`config.mk`:
```
export PLATFORM = asap7
export DESIGN_NAME = adder_frame_ctrl
export DESIGN_NICKNAME = d
export VERILOG_FILES = /design/src/rtl/adder_frame_pkg.sv /design/src/rtl/adder_frame_ctrl_serializer.sv /design/src/rtl/adder_frame_ctrl.sv
export SDC_FILE = /design/constraint.sdc
export NUM_CORES = 1
export LEC_CHECK = 0
export CORE_UTILIZATION = 47
export CORNER = TC
export DETAILED_ROUTE_END_ITERATION = 8
export DONT_BUFFER_PORTS = 1
export HOLD_SLACK_MARGIN = 5.0
export MAX_ROUTING_LAYER = M5
export SETUP_SLACK_MARGIN = 30.0
export SLEW_MARGIN = 0
export SYNTH_ARGS = -nofsm -noshare
export SYNTH_HDL_FRONTEND = slang
export SYNTH_HIERARCHICAL = 1
export SYNTH_MINIMUM_KEEP_SIZE = 0
export SYNTH_SLANG_ARGS = --single-unit
export TNS_END_PERCENT = 10
```
`constraint.sdc`:
```
# times in ps, capacitances in fF
create_clock -name sys_clk -period 670 [get_ports sys_clk]
set_clock_uncertainty 15 [all_clocks]
set_input_delay 67 -clock sys_clk [delete_from_list [all_inputs] [get_ports sys_clk]]
set_output_delay 67 -clock sys_clk [all_outputs]
set_load 1 [all_outputs]
```
`src/rtl/adder_frame_pkg.sv`:
```
// Shared types and sizes for the adder frame controller and its serializer.
package adder_frame_pkg;

    typedef enum logic [1:0] {
        COLLECT  = 2'd0,
        WAIT_RES = 2'd1,
        SEND     = 2'd2
    } state_t;

    localparam int OPER_BYTES = 8;
    localparam int RES_BYTES  = 5;

endpackage

```
`src/rtl/adder_frame_ctrl_serializer.sv`:
```
// frame_tx_serializer: shifts a loaded result word out MSB byte first over a
// valid/ready handshake; done_o flags the final accepted byte.
module frame_tx_serializer
    import adder_frame_pkg::*;
(
    input  logic                   sys_clk,
    input  logic                   rst,
    input  logic                   load_i,
    input  logic [8*RES_BYTES-1:0] data_i,
    input  logic                   ready_i,
    output logic [7:0]             byte_o,
    output logic                   valid_o,
    output logic                   done_o
);

    logic [8*RES_BYTES-1:0] sh_q;
    logic [2:0]             idx_q;
    logic                   valid_q;
    logic                   xfer;

    assign xfer = valid_q && ready_i;

    always_ff @(posedge sys_clk) begin
        if (rst) begin
            sh_q    <= '0;
            idx_q   <= 3'd0;
            valid_q <= 1'b0;
        end else if (load_i) begin
            sh_q    <= data_i;
            idx_q   <= 3'd0;
            valid_q <= 1'b1;
        end else if (xfer) begin
            sh_q <= {sh_q[8*RES_BYTES-9:0], 8'h00};
            if (idx_q == 3'(RES_BYTES - 1)) begin
                idx_q   <= 3'd0;
                valid_q <= 1'b0;
            end else begin
                idx_q <= idx_q + 3'd1;
            end
        end
    end

    assign byte_o  = sh_q[8*RES_BYTES-1 -: 8];
    assign valid_o = valid_q;
    assign done_o  = xfer && (idx_q == 3'(RES_BYTES - 1));

endmodule

```
`src/rtl/adder_frame_ctrl.sv`:
```
// Collects an 8-byte operand frame, waits for the adder, returns 5 result bytes.
// Optional partial-frame timeout is built when FRAME_TIMEOUT_EN is defined.
//
// state    | meaning
// COLLECT  | shifting in operand bytes, idle when count is 0
// WAIT_RES | operands stable, waiting RESULT_LATENCY cycles for the adder
// SEND     | serializer emitting carry byte then result bytes
module adder_frame_ctrl
    import adder_frame_pkg::*;
#(
    parameter int unsigned TIMEOUT_CYCLES = 1000000,
    parameter int unsigned RESULT_LATENCY = 1
) (
    input  logic        sys_clk,
    input  logic        rst,
    input  logic [7:0]  rx_byte,
    input  logic        rx_byte_valid,
    output logic [63:0] oper_ab,
    output logic        oper_valid,
    input  logic [31:0] alu_result,
    input  logic        alu_cout,
    output logic [7:0]  tx_byte,
    output logic        tx_byte_valid,
    input  logic        tx_byte_ready,
    output logic        busy,
    output logic        frame_err
);

    state_t                 state_q;
    logic [2:0]             cnt_q;
    logic [63:0]            oper_q;
    logic                   oper_valid_q;
    logic [3:0]             wait_q;
    logic [8*RES_BYTES-1:0] res_q;
    logic                   start_q;
    logic                   busy_q;
    logic                   frame_err_q;
    logic                   tx_done;
    logic                   tmo_fire;

`ifdef FRAME_TIMEOUT_EN
    localparam int TMR_W = $clog2(TIMEOUT_CYCLES + 1);

    logic [TMR_W-1:0] tmr_q;

    // Reloaded by every strobe; only meaningful while a partial frame is held.
    always_ff @(posedge sys_clk) begin
        if (rst) begin
            tmr_q <= '0;
        end else if (rx_byte_valid) begin
            tmr_q <= TMR_W'(TIMEOUT_CYCLES - 1);
        end else if (tmr_q != '0) begin
            tmr_q <= tmr_q - 1'b1;
        end
    end

    assign tmo_fire = (state_q == COLLECT) && (cnt_q != 3'd0) && !rx_byte_valid
                      && (tmr_q == '0);
`else
    localparam bit TMO_PARAM_SET = (TIMEOUT_CYCLES != 0);

    assign tmo_fire = 1'b0 & TMO_PARAM_SET;
`endif

    always_ff @(posedge sys_clk) begin
        if (rst) begin
            state_q      <= COLLECT;
            cnt_q        <= 3'd0;
            oper_q       <= '0;
            oper_valid_q <= 1'b0;
            wait_q       <= 4'd0;
            res_q        <= '0;
            start_q      <= 1'b0;
            busy_q       <= 1'b0;
            frame_err_q  <= 1'b0;
        end else begin
            oper_valid_q <= 1'b0;
            start_q      <= 1'b0;
            frame_err_q  <= 1'b0;
            case (state_q)
                COLLECT: begin
                    if (rx_byte_valid) begin
                        oper_q <= {oper_q[55:0], rx_byte};
                        if (cnt_q == 3'(OPER_BYTES - 1)) begin
                            cnt_q        <= 3'd0;
                            oper_valid_q <= 1'b1;
                            wait_q       <= 4'(RESULT_LATENCY - 1);
                            busy_q       <= 1'b1;
                            state_q      <= WAIT_RES;
                        end else begin
                            cnt_q <= cnt_q + 3'd1;
                        end
                    end else if (tmo_fire) begin
                        cnt_q       <= 3'd0;
                        frame_err_q <= 1'b1;
                    end
                end
                WAIT_RES: begin
                    frame_err_q <= rx_byte_valid;
                    if (wait_q == 4'd0) begin
                        res_q   <= {7'b0, alu_cout, alu_result};
                        start_q <= 1'b1;
                        state_q <= SEND;
                    end else begin
                        wait_q <= wait_q - 4'd1;
                    end
                end
                SEND: begin
                    frame_err_q <= rx_byte_valid;
                    if (tx_done) begin
                        busy_q  <= 1'b0;
                        state_q <= COLLECT;
                    end
                end
                default: begin
                    busy_q  <= 1'b0;
                    state_q <= COLLECT;
                end
            endcase
        end
    end

    frame_tx_serializer u_ser (
        .sys_clk (sys_clk),
        .rst     (rst),
        .load_i  (start_q),
        .data_i  (res_q),
        .ready_i (tx_byte_ready),
        .byte_o  (tx_byte),
        .valid_o (tx_byte_valid),
        .done_o  (tx_done)
    );

    assign oper_ab    = oper_q;
    assign oper_valid = oper_valid_q;
    assign busy       = busy_q;
    assign frame_err  = frame_err_q;

endmodule

```
==> run_results.csv, run 1 <==
group,metric,value,unit
drt,route.m4.wl,129,µm
critical_path,required,731,ps
critical_path,crit_path_start_kind,"flop",
clock_tree,path_clk_slew,18,ps
grt,grt_pass1_wl,2.72,mm
pwr,peakVddDrop,2.55,mV
critical_path,crit_arrival,413,ps
critical_path,r2r-end,"wait_q[2]$_SDFFE_PP0P_",
drt,wire_per_inst,1.90,µm
critical_path,slowest_delay,92,ps
clock_tree,cts_sinks,154,
clock_tree,postCtsSetupRepairBufs,0,
logic_synthesis,synth_seq_cells,154,
sta,final_hold_viol_count,0,
critical_path,cp-end-kind,"flop",
drt,drc,0,
sta,slew-limit-headroom,29.0,%
critical_path,crit_type,"flop to flop",
place,dp_hpwl,1.16,mm
hold_path,hold_path.class,"input port to flop",
clock_tree,cts.path.max_buffers,2,
grt,grt_max_degree,106,
critical_path,r2r_setup_slack,318,ps
clock_tree,cts_hold_buffers,42,
sta,worst_slack,318,ps
drt,ant_nets,0,
grt,grt_overflow,0,
finish,finalInstanceArea,106,µm²
drt,first_iter_violations,141,
sta,rsz0062_at_grt,"false",
logic_synthesis,yosysMostFrequentCell,"DFFHQNx1",
drt,wl_m3,774,µm
logic_synthesis,synth_seq_area_share,45.8,%
clock_tree,cts_tree,"done",
grt,grtUsageTotal,10.2,%
job,cap_violations,0,
place,place.gp.congestion,0.594,
finish,antenna_cells,0,
pwr,power.total,0.591,mW
finish,layout-area-overhead-vs-synth,8.16,%
logic_synthesis,ys_types,32,
sta,drv_slew,0,
critical_path,r2r-start,"state_q[1]$_SDFFE_PP0P_",
sta,layout_min_cycle_time,352,ps
clock_tree,cts_buffers,17,
clock_tree,cts_resized,0,
critical_path,cp_num_buf_inv,0,
drt,num_vias,6037,
floorplan,rows,53,
critical_path,cpMaxStageDelayCell,"NAND3x1",
sta,max_freq,2.84,GHz
critical_path,reg2reg_depth,4,
finish,layout-drive-gt1-share,41.0,%
sta,tns,0,ps
finish,finalNonFillerCells,896,
floorplan,chipHeight,16.4,µm
sta,tightest_slew,227,ps
logic_synthesis,synthArstFlopShare,0,%
outcome,status,"finished clean",
floorplan,core_area,206,µm²
clock_tree,clk_latency,84,ps
logic_synthesis,synthCells,768,
critical_path,cp_top_family,"simple AND/OR/NAND/NOR gates",
place,pre_cts_ws,322,ps
clock_tree,ctsHtreeMaxLevel,4,
finish,nets,822,
floorplan,initial_core_util,47.7,%
floorplan,fp.dieArea,270,µm²
hold_path,hold_depth,2,
drt,totalWireLength,1.70,mm
drt,m2_length,722,µm
floorplan,pin_count,121,
grt,grt_pass1_vias,5724,
drt,vias_per_cell,6.74,
place,io_buffers,0,
hold_path,min_to,"u_ser/sh_q[4]$_SDFFE_PP0P_",
hold_path,hp-start,"rst",
critical_path,worst-path-max-fanout,28,
logic_synthesis,synth_top_area_cell,"DFFHQNx1",
drt,dr.pass1.iters,4,
logic_synthesis,synth_area_leaders,"DFFHQNx1 46%, OA211x2 14%, INVx1 6.3%, NAND2x1 6.1%, OR2x2 4.6%",
logic_synthesis,synth_ff_type,"DFFHQNx1",
place,placed_cells,820,
sta,timing.final.crit_share,52.5,%
pwr,leakagePower,102,nW
logic_synthesis,synthesis.area,98.1,µm²
sta,whs,12.2,ps
logic_synthesis,synth_top_area_share,45.8,%
place,post_dp_cell_area,96.3,µm²
logic_synthesis,synth_common_cells,"154 x DFFHQNx1, 142 x INVx1, 115 x OA211x2",
finish,post-route-util,51.6,%
logic_synthesis,avgSynthCellArea,0.128,µm²
clock_tree,cts_root_buf,"BUFx4",
sta,setup_viol,0,
critical_path,crit_chain,"NAND3x1 -> OR4x1 -> OA211x2 -> OA21x2",
logic_synthesis,synth_warnings,33,
pwr,p_per_area,5580,nW/µm²
floorplan,chipWidth,16.4,µm
==> cell usage in the layout (no fill, tap or decap), drive strengths merged, types with 10 or more instances in the layout <==
cell type and count:
AND2 31, AND3 17, AND4 11, AOI21 11
AOI211 10, BUF 68, DFFHQN 154, INV 152
NAND2 69, OA21 32, OA211 115, OR2 51
OR3 35
==> routing by layer <==
metal	vias up	GRT usage, %	part of all wire [%]
M1	2508	-	-
M2	3171	18.4	42
M3	273	14.8	45
M4	85	2.69	7.6
M5	0	2.84	4.6
M6	0	-	0
M7	-	-	0
==> power by group <==
part           leakage [nW]  internal (mW)  switching, mW
Combinational          59.7         0.0161         0.0190
Sequential             34.1          0.281        0.00507
Clock                  8.29          0.153          0.117
==> cell type report <==
class | count | area (µm²)
Timing Repair Buffer | 47 | 3.53
Inverter | 145 | 6.49
Tap cell | 106 | 3.09
Tie cell | 7 | 0.306
Multi-Input combinational cell | 405 | 41.2
Clock inverter | 11 | 1.95
Sequential cell | 154 | 44.9
Fill cell | 1072 | 99.5
Clock buffer | 21 | 4.56
==> state kept, by name, indices dropped and copies added, names as in the netlist <==
name           cells
start_q            1
busy               1
res_q             33
u_ser/idx_q        3
u_ser/sh_q        40
oper_valid         1
cnt_q              3
frame_err          1
state_q            2
wait_q             4
u_ser/valid_o      1
oper_ab           64
==> worst max path at each step <==
stage | startpoint | endpoint | slack [ps] | cells past startpoint
after floorplan | wait_q[0]$_SDFFE_PP0P_ | res_q[23]$_SDFFE_PP0P_ | 416 | 5
after global placement | state_q[1]$_SDFFE_PP0P_ | wait_q[0]$_SDFFE_PP0P_ | 329 | 4
after detailed placement | state_q[1]$_SDFFE_PP0P_ | wait_q[2]$_SDFFE_PP0P_ | 322 | 4
after CTS | state_q[1]$_SDFFE_PP0P_ | wait_q[2]$_SDFFE_PP0P_ | 319 | 4
after global routing | state_q[1]$_SDFFE_PP0P_ | wait_q[2]$_SDFFE_PP0P_ | 310 | 4
final | state_q[1]$_SDFFE_PP0P_ | wait_q[2]$_SDFFE_PP0P_ | 318 | 4
==> logic make-up (layout without fill, tap and decap cells) <==
logic type	count (synthesis)	after routing	share of synthesized area, %
buffers and inverters	208	224	12.1
AND/OR/NAND/NOR	224	224	20.5
flip-flops	154	154	45.8
AO/OA/AOI/OAI	180	180	21.4
XOR/XNOR	1	1	0.164
other	1	7	0.0446
Note: power is estimated with default switching activity, not from simulation.
==> inputs of run 2 (changes only) <==
- clock period: 670 -> 365 ps (I/O delays scaled with it)
==> run_results.csv, run 2 (synthesis gave the netlist of run 1 again) <==
group,metric,value,unit
clock_tree,cts_tree,"done",
clock_tree,cts_resized,0,
pwr,leakagePower,111,nW
drt,drc,0,
critical_path,cp-end-kind,"flop",
floorplan,fp.dieArea,270,µm²
floorplan,chipHeight,16.4,µm
floorplan,chipWidth,16.4,µm
grt,grt_pass1_vias,6102,
sta,worst_slack,36.0,ps
clock_tree,cts.path.max_buffers,2,
sta,timing.final.crit_share,90.1,%
drt,dr.pass1.iters,4,
clock_tree,ctsHtreeMaxLevel,4,
grt,grt_pass1_wl,2.82,mm
pwr,peakVddDrop,4.51,mV
finish,final_cell_mix,"154 x DFFHQNx1, 140 x INVx1, 127 x BUFx2, 115 x OA211x2, 68 x NAND2x1",
finish,antenna_cells,0,
pwr,p_per_area,9560,nW/µm²
sta,max_freq,3.04,GHz
drt,vias_per_cell,6.71,
critical_path,required,426,ps
drt,first_iter_violations,211,
clock_tree,path_clk_slew,16,ps
floorplan,rows,53,
drt,num_vias,6592,
drt,m2_length,752,µm
finish,final_common_cell,"DFFHQNx1",
finish,nets,910,
sta,rsz0062_at_grt,"false",
critical_path,crit_type,"flop to flop",
grt,grt_max_degree,106,
sta,drv_slew,0,
sta,final_hold_viol_count,0,
critical_path,worst-path-max-fanout,17,
grt,grtUsageTotal,10.5,%
sta,tightest_slew,229,ps
floorplan,core_area,206,µm²
clock_tree,cts_buffers,17,
critical_path,crit_path_start_kind,"flop",
drt,wl_m3,851,µm
clock_tree,cts_root_buf,"BUFx4",
place,dp_hpwl,1.17,mm
critical_path,crit_arrival,390,ps
drt,totalWireLength,1.81,mm
floorplan,initial_core_util,47.7,%
drt,route.m4.wl,135,µm
place,pre_cts_ws,55.4,ps
hold_path,hold_path.class,"input port to flop",
sta,tns,0,ps
sta,setup_viol,0,
place,io_buffers,0,
clock_tree,cts_sinks,154,
drt,wire_per_inst,1.84,µm
place,placed_cells,824,
finish,largest_reg_flops,64,
clock_tree,clk_latency,84,ps
outcome,status,"finished clean",
floorplan,pin_count,121,
clock_tree,postCtsSetupRepairBufs,0,
finish,finalNonFillerCells,983,
finish,n_fill_cell,1072,
grt,grt_overflow,0,
place,place.gp.congestion,0.619,
sta,layout_min_cycle_time,329,ps
job,cap_violations,0,
sta,slew-limit-headroom,28.4,%
finish,layout-area-overhead-vs-synth,13.9,%
finish,layout-drive-gt1-share,46.8,%
drt,ant_nets,0,
run 2: critical path, stage by stage (launching register included):
cell and delay, ps:
DFFHQNx1 87, INVx5 19, OR5x1 99, OR2x2 45, BUFx2 19, OA211x2 34
run 2: worst paths after layout:
check	depth (start not counted)	startpoint	endpoint	slack, ps
worst min-delay path	4	alu_result[23]	res_q[23]$_SDFFE_PP0P_	9
worst max register to register	5	state_q[1]$_SDFFE_PP0P_	res_q[30]$_SDFFE_PP0P_	36
worst min register to register	3	res_q[3]$_SDFFE_PP0P_	u_ser/sh_q[3]$_SDFFE_PP0P_	49
worst max-delay path	5	state_q[1]$_SDFFE_PP0P_	res_q[30]$_SDFFE_PP0P_	36
run 2: layer usage:
layer | vias to the layer above | global-route usage, % | share of wire, %
M2 | 3514 | 18.3 | 42
M4 | 85 | 2.78 | 7.5
M7 | - | - | 0
M1 | 2687 | - | -
M6 | 0 | - | 0
M3 | 306 | 16.1 | 47
M5 | 0 | 2.46 | 3.9
run 2: cell type report:
cell class / instances / area (µm²) / share of cell area (%)
multi-input cells: 406 / 41.3 / 37.0
repair buffers: 134 / 10.0 / 9.00
clock inverters: 10 / 1.17 / 1.04
tie cells: 7 / 0.306 / 0.274
flip-flops and latches: 154 / 44.9 / 40.2
clock buffers: 21 / 4.33 / 3.88
well taps: 106 / 3.09 / 2.77
inverters: 145 / 6.49 / 5.81
run 2: where the power goes:
group          leakage, nW  switching (mW)  total (mW)  internal (mW)
logic                 68.9          0.0388      0.0765         0.0377
registers             34.1         0.00935       0.526          0.517
clock network         7.66           0.204       0.465          0.262
run 2: stage by stage:
| stage | area, µm² | power (mW) | hold slack (ps) | utilization (%) |
|---|---|---|---|---|
| final | 112 | 1.07 | 9.20 | 54.3 |
| after global routing | 112 | 1.09 | 5.17 | 54.3 |
| after CTS | 111 | 1.07 | 5.05 | 53.8 |
| after detailed placement | 96.8 | 0.599 | 23.0 | 47.1 |
| after global placement | 96.8 | 0.598 | 22.1 | 47.1 |
| after floorplan | 98.3 | 0.596 | 35.0 | - |
run 2: what timing repair did:
| action | CTS | global route |
|---|---|---|
| endpoints found under the hold margin | 86 | 12 |
| endpoints found under the setup margin | 0 | 27 |
| hold buffers | 115 | 12 |
==> inputs of run 3 (changes only) <==
- CORE_MARGIN: not set -> 1
- clock period: 365 -> 370 ps (I/O delays scaled with it)
==> run_results.csv, run 3 (synthesis gave the netlist of run 1 again) <==
group,metric,value,unit
critical_path,cp-end-kind,"flop",
clock_tree,cts_buffers,17,
pwr,power_frac_clock,49.5,%
clock_tree,clk_latency,84,ps
critical_path,r2r_setup_slack,41,ps
critical_path,slowest_delay,100,ps
pwr,p_comb_share,6.4,%
finish,antenna_cells,0,
clock_tree,cts_sinks,154,
drt,wire_per_inst,1.86,µm
finish,layout-area-overhead-vs-synth,15.6,%
pwr,power.total,1.18,mW
critical_path,crit_type,"flop to flop",
grt,grtUsageTotal,10.8,%
finish,final_common_cell,"DFFHQNx1",
drt,totalWireLength,1.83,mm
drt,num_vias,6583,
drt,drc,0,
critical_path,required,430,ps
clock_tree,cts_resized,0,
floorplan,chipHeight,16.4,µm
pwr,p_seq_share,44.1,%
clock_tree,cts_root_buf,"BUFx4",
finish,n_fill_cell,1057,
hold_path,hp-start,"alu_result[23]",
sta,slew-limit-headroom,43.1,%
sta,final_hold_viol_count,0,
pwr,swShare,21.3,%
drt,vias_per_cell,6.68,
job,cap_violations,0,
floorplan,initial_core_util,47.7,%
critical_path,crit_path_start_kind,"flop",
place,io_buffers,0,
hold_path,hold_path.class,"input port to flop",
grt,grt_max_degree,106,
sta,max_freq,3.04,GHz
critical_path,r2r-start,"state_q[1]$_SDFFE_PP0P_",
finish,layout-drive-gt1-share,46.9,%
critical_path,cp_top_family,"simple AND/OR/NAND/NOR gates",
floorplan,core_area,206,µm²
floorplan,pin_count,121,
finish,nets,912,
finish,multi_input_area,41.3,µm²
drt,dr.pass1.iters,4,
critical_path,crit_arrival,389,ps
grt,grt_pass1_wl,2.88,mm
sta,layout_min_cycle_time,329,ps
floorplan,chipWidth,16.4,µm
clock_tree,cts_tree,"done",
sta,tns,0,ps
floorplan,fp.dieArea,270,µm²
drt,first_iter_violations,158,
clock_tree,ctsHtreeMaxLevel,4,
grt,grt_pass1_vias,6174,
pwr,p_int,0.926,mW
critical_path,cpMaxStageDelayCell,"OR5x1",
finish,regArea,44.9,µm²
finish,final_cell_mix,"154 x DFFHQNx1, 140 x INVx1, 129 x BUFx2, 115 x OA211x2, 68 x NAND2x1",
grt,grt_overflow,0,
pwr,leakagePower,114,nW
place,dp_hpwl,1.18,mm
sta,timing.final.crit_share,88.8,%
pwr,p_sw,0.251,mW
sta,setup_viol,0,
sta,rsz0062_at_grt,"false",
floorplan,rows,53,
place,place.gp.congestion,0.612,
finish,largest_reg_flops,64,
sta,drv_slew,0,
critical_path,worst-path-max-fanout,17,
clock_tree,path_clk_slew,16,ps
clock_tree,postCtsSetupRepairBufs,0,
critical_path,cp_num_buf_inv,2,
outcome,status,"finished clean",
sta,tightest_slew,182,ps
critical_path,crit_chain,"INVx5 -> OR5x1 -> OR2x2 -> BUFx2 -> OA211x2",
pwr,p_per_area,10400,nW/µm²
drt,ant_nets,0,
critical_path,cp-startpoint,"state_q[1]$_SDFFE_PP0P_",
clock_tree,cts.path.max_buffers,2,
pwr,peakVddDrop,3.63,mV
-- run 3: area by class of cell --
cell class,instances,share of cell area (%)
Multi-Input combinational cell,406,36.5
Inverter,145,5.73
Clock inverter,6,0.502
Clock buffer,26,5.67
Sequential cell,154,39.6
Timing Repair Buffer,136,8.99
Tie cell,7,0.270
Tap cell,106,2.73
-- run 3: power groups by stage --
stage | clock network, mW | logic [mW] | registers (mW)
floorplan | 0 | 0.0542 | 0.534
finish | 0.583 | 0.0750 | 0.519
global route | 0.606 | 0.0794 | 0.519
detailed placement | 0 | 0.0554 | 0.535
global placement | 0 | 0.0547 | 0.535
CTS | 0.589 | 0.0743 | 0.519
-- run 3: timing repair --
item,CTS,global route
hold buffers,123,6
endpoints found under the hold margin,86,6
endpoints found under the setup margin,0,4
-- run 3: final timing paths --
kind,to,cells past startpoint
worst max-delay path,res_q[29]$_SDFFE_PP0P_,5
worst min-delay path,res_q[23]$_SDFFE_PP0P_,4
worst max register to register,res_q[29]$_SDFFE_PP0P_,5
worst min register to register,u_ser/sh_q[7]$_SDFFE_PP0P_,3
-- run 3: worst reg2reg max path, stage by stage, from the launching register on --
cell	delay (ps)
DFFHQNx1	86
INVx5	20
OR5x1	101
OR2x2	47
BUFx2	19
OA211x2	34
-- run 3: metrics by stage --
stage | instance area (µm²) | hold WS (ps) | instances | setup WS, ps | utilization, %
detailed placement | 96.8 | 22.2 | 824 | 58.8 | 47.1
global placement | 96.8 | 22.5 | 824 | 65.2 | 47.1
global route | 113 | 5.06 | 986 | 35.4 | 55.1
CTS | 113 | 5.08 | 979 | 40.8 | 54.9
finish | 113 | 9.69 | 986 | 41.3 | 55.1
floorplan | 98.3 | 35.5 | 774 | 116 | -
-- run 3: per-layer routing --
layer  vias to the layer above  global-route usage [%]  wire [µm]
M7                           -                       -          0
M5                           0                    2.62         77
M2                        3489                    18.8        752
M4                          89                    2.90        138
M1                        2692                       -          -
M3                         313                    16.2        863
M6                           0                       -          0
